## config.mk

```make
export PLATFORM = asap7
export DESIGN_NAME = datamover_tcdm_ldst_arbiter
export DESIGN_NICKNAME = d
export VERILOG_FILES = /design/src/rtl/datamover_tcdm_ldst_arbiter.sv
export SDC_FILE = /design/constraint.sdc
export NUM_CORES = 1
export LEC_CHECK = 0
export ABC_AREA = 1
export BUFFER_PORTS_ARGS = -buffer_cell BUFx2_ASAP7_75t_R
export CAP_MARGIN = 20
export CELL_PAD_IN_SITES_DETAIL_PLACEMENT = 1
export CELL_PAD_IN_SITES_GLOBAL_PLACEMENT = 1
export CORE_MARGIN = 1
export CORE_UTILIZATION = 30
export CORNER = WC
export DETAILED_ROUTE_END_ITERATION = 16
export PLACE_DENSITY_LB_ADDON = 0.25
export SYNTH_ARGS = -nofsm -noshare
export SYNTH_HDL_FRONTEND = slang
export SYNTH_SLANG_ARGS = --single-unit
```

## constraint.sdc

```tcl
# times in ps, capacitances in fF
create_clock -name clk_i -period 545 [get_ports clk_i]
set_input_delay 0 -clock clk_i [delete_from_list [all_inputs] [get_ports clk_i]]
set_output_delay 0 -clock clk_i [all_outputs]
set_load 0.5 [all_outputs]
```

## src/rtl/datamover_tcdm_ldst_arbiter.sv

```systemverilog
// rtl/datamover_tcdm_ldst_arbiter.sv - load/store merge onto one TCDM port with in-order response tags
//
// Purpose:
//   Merges NB_LD load channels (round-robin among themselves) and one store
//   channel (alternating with the load group on contention) onto a single
//   TCDM initiator port. Every issued transaction is recorded in an in-order
//   tag FIFO so each response is steered back to the load channel that asked
//   for it; store responses are swallowed here.
//
// Ports:
//   clk_i, rst_i (async, active-high), clear_i (sync clear of tags/flags)
//   ld_req_i/ld_gnt_o/ld_add_i/ld_be_i        load request side, one slot per channel
//   ld_r_data_o/ld_r_valid_o                   load responses (data broadcast, valid one-hot)
//   st_req_i/st_gnt_o/st_add_i/st_data_i/st_be_i  store request side
//   tcdm_*                                     TCDM initiator port (wen: 1 = read)
//   outstanding_o, idle_o, spurious_o          status
//
// Optional feature macro: DATAMOVER_LDST_ARB_PERF_EN adds perf_ld_stall_o,
// perf_st_stall_o and perf_full_o (32-bit wrapping event counters).

module datamover_tcdm_ldst_arbiter #(
    parameter int NB_LD           = 2,
    parameter int AW              = 32,
    parameter int DW              = 32,
    parameter int MAX_OUTSTANDING = 4,
    parameter int STORE_RESP      = 1
) (
    input  logic                              clk_i,
    input  logic                              rst_i,
    input  logic                              clear_i,
    input  logic [NB_LD-1:0]                  ld_req_i,
    output logic [NB_LD-1:0]                  ld_gnt_o,
    input  logic [NB_LD*AW-1:0]               ld_add_i,
    input  logic [NB_LD*(DW/8)-1:0]           ld_be_i,
    output logic [NB_LD*DW-1:0]               ld_r_data_o,
    output logic [NB_LD-1:0]                  ld_r_valid_o,
    input  logic                              st_req_i,
    output logic                              st_gnt_o,
    input  logic [AW-1:0]                     st_add_i,
    input  logic [DW-1:0]                     st_data_i,
    input  logic [DW/8-1:0]                   st_be_i,
    output logic                              tcdm_req_o,
    input  logic                              tcdm_gnt_i,
    output logic [AW-1:0]                     tcdm_add_o,
    output logic                              tcdm_wen_o,
    output logic [DW/8-1:0]                   tcdm_be_o,
    output logic [DW-1:0]                     tcdm_data_o,
    input  logic [DW-1:0]                     tcdm_r_data_i,
    input  logic                              tcdm_r_valid_i,
    output logic [$clog2(MAX_OUTSTANDING):0]  outstanding_o,
    output logic                              idle_o,
    output logic                              spurious_o
`ifdef DATAMOVER_LDST_ARB_PERF_EN
    ,
    output logic [31:0]                       perf_ld_stall_o,
    output logic [31:0]                       perf_st_stall_o,
    output logic [31:0]                       perf_full_o
`endif
);

    localparam int BW = DW / 8;
    localparam int PW = $clog2(MAX_OUTSTANDING);
    localparam int CW = PW + 1;
    localparam int IW = (NB_LD > 1) ? $clog2(NB_LD) : 1;

    localparam logic [0:0]    TURN_LOAD  = 1'b0;
    localparam logic [0:0]    TURN_STORE = 1'b1;
    localparam logic [CW-1:0] CNT_FULL   = CW'(MAX_OUTSTANDING);

    // tag FIFO
    logic [CW-1:0] cnt;
    logic [PW-1:0] wptr;
    logic [PW-1:0] rptr;
    logic          tag_is_load [MAX_OUTSTANDING];
    logic [IW-1:0] tag_ch      [MAX_OUTSTANDING];

    // arbitration state
    logic [IW-1:0] rr_ptr;
    logic [0:0]    grp_turn;
    logic          spurious;

    // latched request while waiting for tcdm_gnt_i
    logic          held;
    logic          held_is_load;
    logic          held_contend;
    logic [IW-1:0] held_ch;
    logic [AW-1:0] held_add;
    logic [DW-1:0] held_data;
    logic [BW-1:0] held_be;

    logic             full;
    logic [NB_LD-1:0] ld_cand;
    logic             st_cand;
    logic             any_ld;
    logic             rr_hit;
    logic [IW-1:0]    rr_idx;
    logic             arb_load;
    logic             arb_store;
    logic             arb_contend;
    logic [AW-1:0]    arb_add;
    logic [DW-1:0]    arb_data;
    logic [BW-1:0]    arb_be;

    logic             cur_valid;
    logic             cur_is_load;
    logic [IW-1:0]    cur_ch;
    logic             cur_contend;
    logic             gnt;
    logic             push;
    logic             pop;
    logic             cnt_nz;
    logic             head_is_load;
    logic [IW-1:0]    head_ch;

    // Full mask comes from the registered count only, so a response popping
    // a tag in this cycle cannot open a slot for a request in the same cycle.
    assign full    = (cnt == CNT_FULL);
    assign cnt_nz  = (cnt != '0);
    assign ld_cand = ld_req_i & {NB_LD{~full}};
    assign st_cand = st_req_i & ~(full & (STORE_RESP != 0));
    assign any_ld  = |ld_cand;

    // Round-robin: first candidate at or above the pointer, else the first
    // candidate from channel 0 (wrap-around search without modulo indexing).
    always_comb begin
        rr_hit = 1'b0;
        rr_idx = '0;
        for (int i = 0; i < NB_LD; i++) begin
            if (!rr_hit && ld_cand[i] && (i >= int'(rr_ptr))) begin
                rr_hit = 1'b1;
                rr_idx = IW'(i);
            end
        end
        for (int i = 0; i < NB_LD; i++) begin
            if (!rr_hit && ld_cand[i]) begin
                rr_hit = 1'b1;
                rr_idx = IW'(i);
            end
        end
    end

    assign arb_contend = any_ld & st_cand;
    assign arb_load    = any_ld & (~st_cand | (grp_turn == TURN_LOAD));
    assign arb_store   = st_cand & ~arb_load;

    assign arb_add  = arb_load ? ld_add_i[int'(rr_idx)*AW +: AW] : st_add_i;
    assign arb_be   = arb_load ? ld_be_i[int'(rr_idx)*BW +: BW] : st_be_i;
    assign arb_data = arb_load ? '0 : st_data_i;

    // While an issued request waits for its grant, the latched copy drives
    // the port so the target sees a stable transaction.
    assign cur_valid   = held | arb_load | arb_store;
    assign cur_is_load = held ? held_is_load : arb_load;
    assign cur_ch      = held ? held_ch      : rr_idx;
    assign cur_contend = held ? held_contend : arb_contend;

    // Nothing is offered to the target while clearing or in reset.
    assign tcdm_req_o  = cur_valid & ~rst_i & ~clear_i;
    assign tcdm_add_o  = held ? held_add  : arb_add;
    assign tcdm_be_o   = held ? held_be   : arb_be;
    assign tcdm_data_o = held ? held_data : arb_data;
    assign tcdm_wen_o  = cur_is_load;

    assign gnt      = tcdm_req_o & tcdm_gnt_i;
    assign st_gnt_o = gnt & ~cur_is_load;

    always_comb begin
        ld_gnt_o = '0;
        for (int i = 0; i < NB_LD; i++) begin
            ld_gnt_o[i] = gnt & cur_is_load & (cur_ch == IW'(i));
        end
    end

    assign push         = gnt & (cur_is_load | (STORE_RESP != 0));
    assign pop          = tcdm_r_valid_i & cnt_nz;
    assign head_is_load = tag_is_load[rptr];
    assign head_ch      = tag_ch[rptr];

    always_comb begin
        ld_r_valid_o = '0;
        for (int i = 0; i < NB_LD; i++) begin
            ld_r_valid_o[i] = pop & head_is_load & (head_ch == IW'(i)) & ~rst_i;
        end
    end

    assign ld_r_data_o   = {NB_LD{tcdm_r_data_i}};
    assign outstanding_o = cnt;
    assign idle_o        = rst_i | (~cnt_nz & ~(|ld_req_i) & ~st_req_i & ~held);
    assign spurious_o    = spurious;

    always_ff @(posedge clk_i or posedge rst_i) begin
        if (rst_i) begin
            cnt          <= '0;
            wptr         <= '0;
            rptr         <= '0;
            rr_ptr       <= '0;
            grp_turn     <= TURN_LOAD;
            spurious     <= 1'b0;
            held         <= 1'b0;
            held_is_load <= 1'b0;
            held_contend <= 1'b0;
            held_ch      <= '0;
            held_add     <= '0;
            held_data    <= '0;
            held_be      <= '0;
        end else if (clear_i) begin
            cnt          <= '0;
            wptr         <= '0;
            rptr         <= '0;
            rr_ptr       <= '0;
            grp_turn     <= TURN_LOAD;
            spurious     <= 1'b0;
            held         <= 1'b0;
        end else begin
            if (push) begin
                wptr <= wptr + PW'(1);
            end
            if (pop) begin
                rptr <= rptr + PW'(1);
            end
            cnt <= cnt + CW'(push) - CW'(pop);

            if (tcdm_r_valid_i && !cnt_nz) begin
                spurious <= 1'b1;
            end

            if (gnt && cur_is_load) begin
                rr_ptr <= (int'(cur_ch) == NB_LD - 1) ? '0 : cur_ch + IW'(1);
            end

            // Contention is judged when the winner was picked, so a request
            // that waited for its grant still flips the turn once granted.
            if (gnt && cur_contend) begin
                grp_turn <= (grp_turn == TURN_LOAD) ? TURN_STORE : TURN_LOAD;
            end

            if (gnt) begin
                held <= 1'b0;
            end else if (tcdm_req_o && !held) begin
                held         <= 1'b1;
                held_is_load <= arb_load;
                held_contend <= arb_contend;
                held_ch      <= rr_idx;
                held_add     <= arb_add;
                held_data    <= arb_data;
                held_be      <= arb_be;
            end
        end
    end

    always_ff @(posedge clk_i) begin
        if (push) begin
            tag_is_load[wptr] <= cur_is_load;
            tag_ch[wptr]      <= cur_ch;
        end
    end

`ifdef DATAMOVER_LDST_ARB_PERF_EN
    always_ff @(posedge clk_i or posedge rst_i) begin
        if (rst_i) begin
            perf_ld_stall_o <= '0;
            perf_st_stall_o <= '0;
            perf_full_o     <= '0;
        end else if (clear_i) begin
            perf_ld_stall_o <= '0;
            perf_st_stall_o <= '0;
            perf_full_o     <= '0;
        end else begin
            if ((|ld_req_i) && !(|ld_gnt_o)) begin
                perf_ld_stall_o <= perf_ld_stall_o + 32'd1;
            end
            if (st_req_i && !st_gnt_o) begin
                perf_st_stall_o <= perf_st_stall_o + 32'd1;
            end
            if (full) begin
                perf_full_o <= perf_full_o + 32'd1;
            end
        end
    end
`endif

endmodule

```

---- Yosys cells after proc, flatten, opt, wreduce, memory -nomap -nowiden ----
Memory sizes are Yosys's and may differ from the RTL's.
Index checks and enable logic that the tools add are counted.
word-level totals
  flip-flop bits (word level) ............. 82
  memory bits (writable) .................. 8
  bits of input ports ..................... 180
  output and inout port bits .............. 144
  word-level logic and storage cells ...... 119
  memories kept ........................... 2
memory list
  name         words  bits a word  rd ports  clocked after memory_dff  wr ports  line  text
  tag_ch       4      1            1         0                         1         75    logic [IW-1:0] tag_ch [MAX_OUTSTANDING];
  tag_is_load  4      1            1         0                         1         74    logic tag_is_load [MAX_OUTSTANDING];
operators by class
  add/subtract/negate cells ............... 5
  $lt $le $gt $ge ......................... 1
  equal/unequal tests ..................... 1
  shift operators ......................... 2
  multiplexer cells ....................... 33
  bitwise gates (word level) .............. 39
  reductions and logical operators ........ 23
operators with widths
  cell                   count
  $mux W32               4
  $shiftx A64 B7 Y32     1
  $mux W1                22
  $and A1 B1 Y1          20
  $not A1 Y1             14
  $reduce_bool A2 Y1     5
  $logic_and A1 B1 Y1    8
  $mux W2                4
  $mux W4                2
  $shiftx A8 B4 Y4       1
  $reduce_bool A3 Y1     2
  $logic_not A1 Y1       5
  $add A2 B1 Y2 const B  2
  $or A1 B1 Y1           4
  $reduce_or A2 Y1       2
  $add A3 B1 Y3          1
  $eq A3 B3 Y1 const B   1
  $mux W3                1
  $reduce_and A3 Y1      1
  $sub A3 B1 Y3          1
  $and A2 B2 Y2          1
  $add A1 B1 Y1 const B  1
  $ge A1 B1 Y1 const A   1

---- Logic depth before layout (Yosys ltp) ----
Gate-level depths: netlist (run 1).
  depth in word-level cells ............... 19
  gate-level depth with buffers ........... 10
  gate-level depth less buffers ........... 9

---- Least setup slack after synthesis (run 1) ----
OpenSTA, ideal clock, no wires.
  path kind ............................... input-to-reg
  from .................................... in rst_i
  to ...................................... reg held_is_load
  data arrival time ....................... 538.9 ps
  data required time ...................... 531.1 ps
  slack ................................... -7.8 ps
  stages .................................. 9
  buffers on the path ..................... 1
  path through ............................ INVx2 -> NAND2x1 -> AOI21x1 -> NAND3x2 -> NAND2x2 -> INVx3 -> NAND2x2 -> BUFx12f -> OAI21x1
on the way
  longest elaborated chain between the ends .. 6
  elaborated cells on any way between the ends .. 7
  those cells by class .................... 5 x bitwise; 2 x reduce/logical
RTL lines
  element                               line  text
  from (decl)                           29    input logic rst_i,
  $not A1 Y1 *                          158   assign tcdm_req_o = cur_valid & ~rst_i & ~clear_i;
  $and A1 B1 Y1 * (2 in series)         158
  $and A1 B1 Y1                         164   assign gnt = tcdm_req_o & tcdm_gnt_i;
  $not A1 Y1 (no source line)           -
  $reduce_and A3 Y1 (no source line) *  -
  to (signal assigned)                  241   held_is_load <= arb_load;
  to (decl)                             84    logic held_is_load;
Every way passes the cells marked *; elsewhere a longest branch is shown, timed or not.
A chain may end at the register's enable or synchronous reset.

---- Worst setup path after layout (run 1) ----
  from .................................... reg cnt[1] (netlist: outstanding_o[1])
  to ...................................... out tcdm_data_o[27]
on the way
  longest elaborated chain between the ends .. 8
  elaborated cells on any way between the ends .. 10
  those cells by class .................... 1 x eq/ne; 2 x mux; 6 x bitwise; 1 x reduce/logical
RTL lines
  element                 line      text
  from (decl)             71        logic [CW-1:0] cnt;
  from (signal assigned)  221       cnt <= cnt + CW'(push) - CW'(pop);
  $eq A3 B3 Y1 *          117       assign full = (cnt == CNT_FULL);
  $not A1 Y1 *            119, 120
  $and A1 B1 Y1           120       assign st_cand = st_req_i & ~(full & (STORE_RESP != 0));
  $not A1 Y1              143       assign arb_load = any_ld & (~st_cand | (grp_turn == TURN_LOAD));
  $or A1 B1 Y1            143
  $and A1 B1 Y1 *         143
  $mux W32 *              148       assign arb_data = arb_load ? '0 : st_data_i;
  $mux W32 *              161       assign tcdm_data_o = held ? held_data : arb_data;
  to (decl)               47        output logic [DW-1:0] tcdm_data_o,
Marked as above.

==> results of run 1 <==
## registers in the layout (all words and copies together) (netlist names)
name           flops
grp_turn           1
held               1
held_add          32
held_be            4
held_ch            1
held_contend       1
held_data         32
held_is_load       1
outstanding_o      3
rptr               2
rr_ptr             1
spurious_o         1
tag_ch             4
tag_is_load        4
wptr               2
## cells by family after synthesis
group           count (synthesis)
compound gates                328
simple gates                  230
buf+inv                       229
flops                          90
xor+xnor                        2
fa+ha+maj                       1
other cells                     1
## cell type report
type | count | share of cell area (%)
multi-input combinational | 561 | 39.7
tie | 82 | 2.45
clock inverter | 5 | 0.298
clock buffer | 11 | 0.885
sequential | 90 | 22.8
tap | 138 | 2.74
timing repair buffer | 537 | 27.9
inverter | 103 | 3.26
## per-layer routing
metal	global-route usage [%]	up-vias	wire, microns
M1	-	3717	-
M2	17.5	5182	1100
M3	18.4	465	1550
M4	2.70	230	244
M5	3.15	27	188
M6	0.333	0	11
M7	0	-	0
## power by group through the flow
stage,clock (mW),combinational (mW),sequential (mW)
floorplan,0,0.399,0.246
global placement,0,0.502,0.249
detailed placement,0,0.505,0.249
CTS,0.0978,0.580,0.243
global route,0.103,0.620,0.246
finish,0.0955,0.583,0.243
## critical path, stage by stage (launching register included)
cell	delay [ps]
DFFASRHQNx1	120
NAND2x2	41
OAI21x1	32
NOR2x2	33
INVx6	25
BUFx12f	40
NAND2x1	30
NOR2x1	19
AO21x1	44
BUFx2	32
## repair_timing
| item | in CTS | in global routing |
|---|---|---|
| setup endpoints to repair | 73 | 91 |
| pin swaps | 2 | 4 |
| hold endpoints to repair | 150 | 20 |
| hold buffers | 251 | 23 |
| setup buffers | 9 | 3 |
| resized for setup | 27 | 7 |
## synth_stat cells (all sizes together)
| master | number | area, sq um |
|---|---|---|
| OAI21 | 165 | 19.2 |
| BUF | 126 | 10.7 |
| INV | 103 | 4.65 |
| NOR2 | 86 | 7.64 |
| DFFASRHQN | 82 | 31.1 |
| AOI21 | 76 | 8.86 |
| NAND2 | 52 | 4.78 |
| AO21 | 44 | 3.85 |
| OA21 | 42 | 4.29 |
| AND2 | 41 | 3.59 |
| OR3 | 41 | 3.59 |
| DFFHQN | 8 | 2.33 |
| NAND3 | 4 | 0.773 |
| AND3 | 3 | 0.262 |
| NOR3 | 3 | 0.481 |
| AOI211 | 1 | 0.175 |
| FA | 1 | 0.204 |
| TIEHI | 1 | 0.0437 |
| XNOR2 | 1 | 0.160 |
| XOR2 | 1 | 0.160 |
## final timing paths
check / depth (start not counted) / slack [ps] / start / endpoint
max: 9 / 21 / outstanding_o[1] / tcdm_data_o[27]
max in group asynchronous: 6 / 423 / rst_i / held_data[26]
min reg2reg: 1 / 88 / rr_ptr / rr_ptr
min: 0 / 0.01 / tcdm_r_data_i[16] / ld_r_data_o[48]
max reg2reg: 8 / 22 / outstanding_o[1] / held_add[26]
min in group asynchronous: 6 / 23 / rst_i / outstanding_o[2]
## through the flow
step / setup TNS (ps) / instance area [sq um] / power (mW) / hold slack (ps)
after floorplan: 0 / 110 / 0.645 / 15.3
after global placement: 0 / 123 / 0.751 / 0.0152
after detailed placement: 0 / 123 / 0.754 / 0.0152
after CTS: 0 / 145 / 0.921 / -8.82
after global routing: -0.283 / 147 / 0.968 / 0.0118
final: 0 / 147 / 0.922 / 0.0116
==> impl_results.md, run 1 <==
- Clock tree buffer depth: 2
- I/O pins: 324
- Area Growth Syn to Fin: 37.2%
- Final Skew: around 7.6 ps
- TritonCTS clock tree: done
- Worst Setup Start Kind: flip-flop
- Post-Syn Area: 107 sq um
- Compound-Gate Fraction of Synth Area: 34.1%
- Vias in the first global route: 9587
- Hold WC Path Type: in2out
- Core Region: around 350 sq um
- GR Util All Layers: 8.63%
- PwrDens: 6280 nW/um^2
- Final worst slack: 21.2 ps
- Placed cells: 1225
- # DRC: 0
- Adder-Cell Fraction of Synth Area: less than 1%
- WL final: 3100 microns
- Vias post-DR: 9621
- Max Fanout on Critical Path: 20
- DR vias/cell: 6.30
- Minimum clock period: around 520 ps
- Post-DP HPWL: 2060 microns
- Cell Int Power: around 0.53 mW
- Most frequent cells in the layout: BUFx2, OAI21x1, INVx1, NOR2x1
- Leakage power: between 1500 and 2000 nW
- Clock Power Share: 10.4%
- Die Width: about 21 microns
- Worst Max-Slew Pin Slew: 214 ps
- Grt ovf: 0
- Clk sinks: 90
- First-pass GRT wire length: 4820 microns
- First-pass DRT Iterations: 3
- N_diodes: 0
- Reg clk slew, reported paths: 45 ps
- Finish-stage setup viols: 0
- Die area: roughly 440 sq um
- Largest family of logic cells by synthesized area: compound AO/OA/AOI/OAI gates
- Register area share after synthesis: 31.3%
- Max Slew Vio Count: 0
- Sequential cell area: 33.4 sq um
- Multi-input gate area: ~58 sq um
- Run status: finished clean
- Crit path arrival time: 524 ps
- Initial Utilization: 30.4%
- Final count of hold timing violations: 0
- RePlAce Congestion: around 0.54
- Nets: 1565
- Worst slew margin: 33.1%
- Switch share: 42.5%
- Worst-Skew Late Latency: 98 ps
- Wire per inst: 2.03 microns
- Crit path required time: 545 ps
- Initial DRC Count: between 90 and 100
- Fmax achieved: 1910 MHz
- Largest net degree at the start of global routing: 76
- Clock buffer count from CTS: 9
- Syn_area_per_cell: around 0.12 sq um
- Critical Path End Type: primary output
- Filler instances: 2459
- Most common cell after layout, fill and taps aside: BUFx2
- Ys Warns: 1
- Standard-cell row count: 69
- Simple-gate area share of the yosys netlist: between 10% and 20%
- Cells after Synth: 881
- Combinational Power Share: 63.3%
- Detail Route Antenna Nets: 0
- Net Switching: 0.392 mW
- Share of layout cells above drive strength 1: about 47%
- Fin util: roughly two fifths
- Root Driver: BUFx4
- Critical path type: reg2out
- Place WS: slightly below 7 ps
- Post-Layout Cell Count: between 1500 and 2000
- Die height: 20.9 microns
- Synth Register Bits: 90
- PortBufs: between 200 and 250
- Synth cell types: 29
- Max-cap viol count: 0
- VDD IR max: 1.23 mV
- Xor and xnor area share after synthesis: less than 1%
- Seq pwr share: approximately a quarter
- Final cycle utilization of the critical path: 96.1%
- H-tree levels: 3
(Power assumes the default switching activity.)
==> run 2, diff against run 1 <==
--- a/config.mk
+++ b/config.mk
@@ -6,7 +6,6 @@
 export NUM_CORES = 1
 export LEC_CHECK = 0
 export ABC_AREA = 1
-export BUFFER_PORTS_ARGS = -buffer_cell BUFx2_ASAP7_75t_R
 export CAP_MARGIN = 20
 export CELL_PAD_IN_SITES_DETAIL_PLACEMENT = 1
 export CELL_PAD_IN_SITES_GLOBAL_PLACEMENT = 1
@@ -14,6 +13,7 @@
 export CORE_UTILIZATION = 30
 export CORNER = WC
 export DETAILED_ROUTE_END_ITERATION = 16
+export DONT_BUFFER_PORTS = 1
 export PLACE_DENSITY_LB_ADDON = 0.25
 export SYNTH_ARGS = -nofsm -noshare
 export SYNTH_HDL_FRONTEND = slang
==> constraint.sdc (replaced) <==
# times in ps, capacitances in fF
create_clock -name clk_i -period 545 [get_ports clk_i]
set_input_delay 81.75 -clock clk_i [delete_from_list [all_inputs] [get_ports clk_i]]
set_output_delay 81.75 -clock clk_i [all_outputs]
set_load 0.5 [all_outputs]
==> impl_results.md, run 2 (synthesis results as in run 1) <==
- Most common cell after layout, fill and taps aside: OAI21x1
- Detail Route Antenna Nets: 0
- Clock tree buffer depth: 2
- Wire per inst: 2.68 microns
- Final cycle utilization of the critical path: 105%
- Standard-cell row count: 69
- Final Skew: 7.13 ps
- Leakage power: 1300 nW
- Dpl cell area: 107 sq um
- Crit path cell chain: NAND2x2, OAI21x1, NOR2x2, BUFx6f, BUFx6f, BUFx12f, OA21x2, AOI21x1, AOI21x1
- Final Power: 0.877 mW
- N_diodes: 0
- WL final: a little over 3000 microns
- Worst-Skew Late Latency: 102 ps
- Die area: 436 sq um
- Clock buffer count from CTS: 9
- PortBufs: 0
- Hold Path End: held_add[23]
- Fin util: 35.2%
- Crit-path max cell delay: 112 ps
- Area Growth Syn to Fin: 15.6%
- Worst Setup Start Kind: flip-flop
- Die height: 20.9 microns
- Initial Utilization: 30.4%
- Max Fanout on Critical Path: 18
- Max-cap viol count: 0
- Hold Path Depth: 3
- DR WL M4: 316 microns
- Most frequent cells in the layout: OAI21x1, BUFx2, INVx1
- GR Util All Layers: 8.07%
- Finish-stage setup viols: 69
- Failing checks: setup timing
- Post-DP HPWL: 2090 microns
- Largest regs: held_add (32), held_data (32)
- PwrDens: 7100 nW/um^2
- Crit path required time: 463 ps
- DR top layer: M6
- Initial DRC Count: 81
- Hold Crit Start: st_add_i[23]
- First-pass GRT wire length: 4320 microns
- M3 WL: 1360 microns
- Worst reg2reg path startpoint: outstanding_o[0]
- Clk sinks: 90
- Vias post-DR: around 8000
- First-pass DRT Iterations: 3
- Share of layout cells above drive strength 1: 30.4%
- # DRC: 0
- Critical Path End Type: primary output
- Final worst slack: -28.9 ps
- Worst reg2reg endpoint: outstanding_o[1]
- VDD IR max: ~1.6 mV
- Worst slew margin: roughly 22%
- Worst path slowest cell: DFFASRHQNx1
- H-tree levels: 3
- DR vias/cell: 7.05
- Place WS: 36.2 ps
- Hold WC Path Type: in2reg
- Vias in the first global route: between 7000 and 8000
- I/O pins: 324
- Fmax achieved: between 1500 and 2000 MHz
- Run status: finished with violations
- Max Slew Vio Count: 0
- Final count of hold timing violations: 0
- TritonCTS clock tree: done
- RSZ-0062 raised after global routing: yes
- Die Width: 20.9 microns
- Core Region: 351 sq um
- Grt ovf: 0
- Depth of the most critical reg-to-reg path: 11
- Total negative slack: -1279 ps
- Largest net degree at the start of global routing: 68
- RePlAce Congestion: 0.569
- Crit path arrival time: 492 ps
- Worst Max-Slew Pin Slew: 249 ps
- Wire length on M2: 1130 microns
- Root Driver: BUFx4
- Critical path type: reg2out
- Final instance area: between 100 and 150 sq um
- Reg clk slew, reported paths: 44 ps
- Worst R2R Setup Slack: 15 ps
- Nets: 1180
- Minimum clock period: around 570 ps
## run 2: cell count changes in the layout (fill, tap and decap cells not counted), moves of 3 or more
| cell | delta |
|---|---|
| AND2x4 | +3 |
| BUFx6f | +7 |
| NAND2x1 | -33 |
| NAND2x2 | +33 |
| AND2x2 | -3 |
| BUFx2 | -405 |
| BUFx12f | +11 |
## run 2: how the worst max path moves through the flow
| stage | start | endpoint | slack [ps] | cells past startpoint |
|---|---|---|---|---|
| finish | outstanding_o[0] | tcdm_add_o[2] | -29 | 9 |
| global route | outstanding_o[1] | tcdm_add_o[2] | -57 | 9 |
| CTS | outstanding_o[1] | tcdm_data_o[14] | -29 | 8 |
| detailed placement | outstanding_o[0] | held_add[1] | 36 | 9 |
| global placement | outstanding_o[1] | held_add[12] | 36 | 9 |
| floorplan | outstanding_o[1] | tcdm_data_o[13] | 15 | 9 |
## run 2: area by class of cell
cell class | instances | area [sq um]
repair inverters | 1 | 0.146
clock inverters | 5 | 0.423
repair buffers | 151 | 15.5
flip-flops and latches | 90 | 33.4
tie cells | 82 | 3.59
clock buffers | 11 | 1.33
multi-input cells | 561 | 60.3
inverters | 103 | 4.83
fillers | 2123 | 228
well taps | 138 | 4.02
## run 2: per-layer routing
metal / global-route usage, % / vias to the layer above
M2: 16.8 / 4408
M1: - / 2947
M4: 4.36 / 255
M5: 3.92 / 18
M3: 14.7 / 420
M7: 0 / -
M6: 0.333 / 0
## run 2: what timing repair did
item / CTS / global route
gates cloned: 0 / 9
hold endpoints to repair: 40 / 29
hold buffers: 39 / 27
setup buffers: 13 / 32
gates resized for setup: 56 / 62
pin swaps: 5 / 24
setup endpoints to repair: 72 / 96
## run 2: critical path: cells and delay by family (launching register included)
kind,cells,cell delay [ps]
AOI/OAI and AO/OA,4,116
and+or+nand+nor,2,64
buffers and inverters,3,93
DFF,1,112
## run 2: where the power goes
group	switching (mW)	internal, mW	leakage, nW
Combinational	0.309	0.228	1070
Sequential	0.0200	0.222	196
Clock	0.0579	0.0390	30.1
## run 2: stage by stage
| step | hold WS [ps] | instances |
|---|---|---|
| final | 9.31 | 1142 |
| after global routing | 0.0391 | 1142 |
| after detailed placement | 72.9 | 1007 |
| after floorplan | 79.4 | 962 |
| after global placement | 72.9 | 1007 |
| after CTS | 0.0148 | 1074 |
==> run 3, diff against run 2 <==
==> constraint.sdc (replaced) <==
# times in ps, capacitances in fF
create_clock -name clk_i -period 522 [get_ports clk_i]
set_input_delay 78.3 -clock clk_i [delete_from_list [all_inputs] [get_ports clk_i]]
set_output_delay 78.3 -clock clk_i [all_outputs]
set_load 0.5 [all_outputs]
==> impl_results.md, run 3 (synthesis results as in run 1) <==
- Vias in the first global route: 7613
- Max Fanout on Critical Path: 16
- Clock Power Share: 12.4%
- RePlAce Congestion: between 0.5 and 0.6
- Final Power: 0.914 mW
- Detail Route Antenna Nets: 0
- Root Driver: BUFx4
- TritonCTS clock tree: done
- Fin util: 36.1%
- Worst Setup Start Kind: flip-flop
- Dpl cell area: 107 sq um
- N_diodes: 0
- PortBufs: 0
- Crit path arrival time: 489 ps
- PwrDens: 7200 nW/um^2
- Max-cap viol count: 0
- VDD IR max: ~1.6 mV
- Worst slew margin: 27.7%
- First-pass DRT Iterations: 3
- Largest regs: held_add (32), held_data (32)
- Grt ovf: 0
- Share of layout cells above drive strength 1: 32.0%
- Minimum clock period: 567 ps
- Nets: roughly 1200
- Multi-input gate area: around 60 sq um
- Cell Int Power: approximately 0.52 mW
- Total negative slack: -2654 ps
- Crit path required time: 444 ps
- Failing checks: setup timing
- Hold WC Path Type: in2async
- Critical Path End Type: primary output
- Vias post-DR: 8022
- RSZ-0062 raised after global routing: yes
- Final instance area: roughly 130 sq um
- Place WS: 25.8 ps
- Final worst slack: -45.1 ps
- Leakage power: between 1000 and 1500 nW
- Post-Layout Cell Count: 1168
- Finish-stage setup viols: 115
- Worst-Skew Late Latency: 100 ps
- Most frequent cells in the layout: OAI21x1, BUFx2, INVx1
- Worst Max-Slew Pin Slew: about 230 ps
- Switch share: 43.2%
- Sequential cell area: 33.4 sq um
- Placed cells: 1006
- Clock buffer count from CTS: 9
- First-pass GRT wire length: 4120 microns
- WL final: 2890 microns
- Most common cell after layout, fill and taps aside: OAI21x1
- Reg clk slew, reported paths: 44 ps
- Most used cell, CP: NAND2x2
- Combinational Power Share: 59.9%
- DR vias/cell: 6.87
- Worst path slowest cell: DFFASRHQNx1
- Initial Utilization: 30.4%
- Standard-cell row count: 69
- Post-DP HPWL: 1960 microns
- Wire per inst: 2.48 microns
- Final count of hold timing violations: 0
- Run status: finished with violations
- Area Growth Syn to Fin: 18.7%
- Clk sinks: 90
- # DRC: 0
- Final Skew: around 8 ps
- GR Util All Layers: 7.58%
- Critical path type: reg2out
- Die area: 436 sq um
- Die Width: approximately 21 microns
- Max Slew Vio Count: 0
- Clock tree buffer depth: 2
- Crit path cell chain: NAND2x2, OAI21x1, NOR2x2, INVx5, BUFx12f, NAND2x2, NOR2x1, AO21x1
- Filler instances: ~2100
- Largest net degree at the start of global routing: 84
- H-tree levels: 3
- I/O pins: 324
- Initial DRC Count: ~180
- Final cycle utilization of the critical path: 109%
- Core Region: 351 sq um
- Die height: 20.9 microns
- Fmax achieved: 1760 MHz
- Final hold slack: ~2.3 ps
- Net Switching: slightly below 0.4 mW
- Seq pwr share: 27.7%
- Crit-path max cell delay: 115 ps
-- run 3: cell count changes in the layout (fill, tap and decap cells not counted), sizes merged --
| cell | before | now |
|---|---|---|
| BUF | 162 | 192 |
| INV | 109 | 105 |
-- run 3: final cells by class --
type	count	share of cell area, %
inverters	103	3.79
flip-flops and latches	90	26.3
clock buffers	14	1.51
multi-input cells	561	47.5
well taps	138	3.17
tie cells	82	2.83
clock inverters	2	0.115
repair buffers	178	14.8
-- run 3: worst max-delay path: cells and delay by family, from the launching register on --
kind,cells,cell delay (ps)
simple gates,4,119
flops,1,115
compound gates,2,73
buf+inv,2,70
-- run 3: per-layer routing --
layer | GRT usage, % | up-vias | routed length (microns)
M7 | 0 | - | 0
M2 | 16.3 | 4357 | 1130
M6 | 0.290 | 0 | 8
M5 | 3.87 | 23 | 222
M1 | - | 2999 | -
M4 | 2.77 | 242 | 235
M3 | 14.2 | 401 | 1300
-- run 3: path summary, 6_finish.rpt --
kind                                   from               end  slack, ps  cells past startpoint
hold reg to reg                      rr_ptr            rr_ptr         92                      1
setup reg to reg           outstanding_o[1]  outstanding_o[1]        -20                     12
setup / recovery           outstanding_o[1]   tcdm_data_o[27]        -45                      8
hold / removal                        rst_i           wptr[0]          2                      2
max in group asynchronous             rst_i      held_add[15]        441                      2
min in group clk_i            st_data_i[20]     held_data[20]          9                      3
-- run 3: repair_timing --
action,in CTS,in global routing
setup buffers,24,39
endpoints found under the setup margin,73,146
pin swaps,7,23
hold endpoints to repair,40,23
gates cloned,0,10
hold buffers,51,23
resized for setup,62,71
-- run 3: power groups by stage --
stage / combinational [mW] / clock [mW] / sequential (mW)
final: 0.548 / 0.113 / 0.253
after global routing: 0.582 / 0.122 / 0.256
after CTS: 0.518 / 0.118 / 0.253
after detailed placement: 0.466 / 0 / 0.259
after global placement: 0.463 / 0 / 0.259
after floorplan: 0.417 / 0 / 0.257
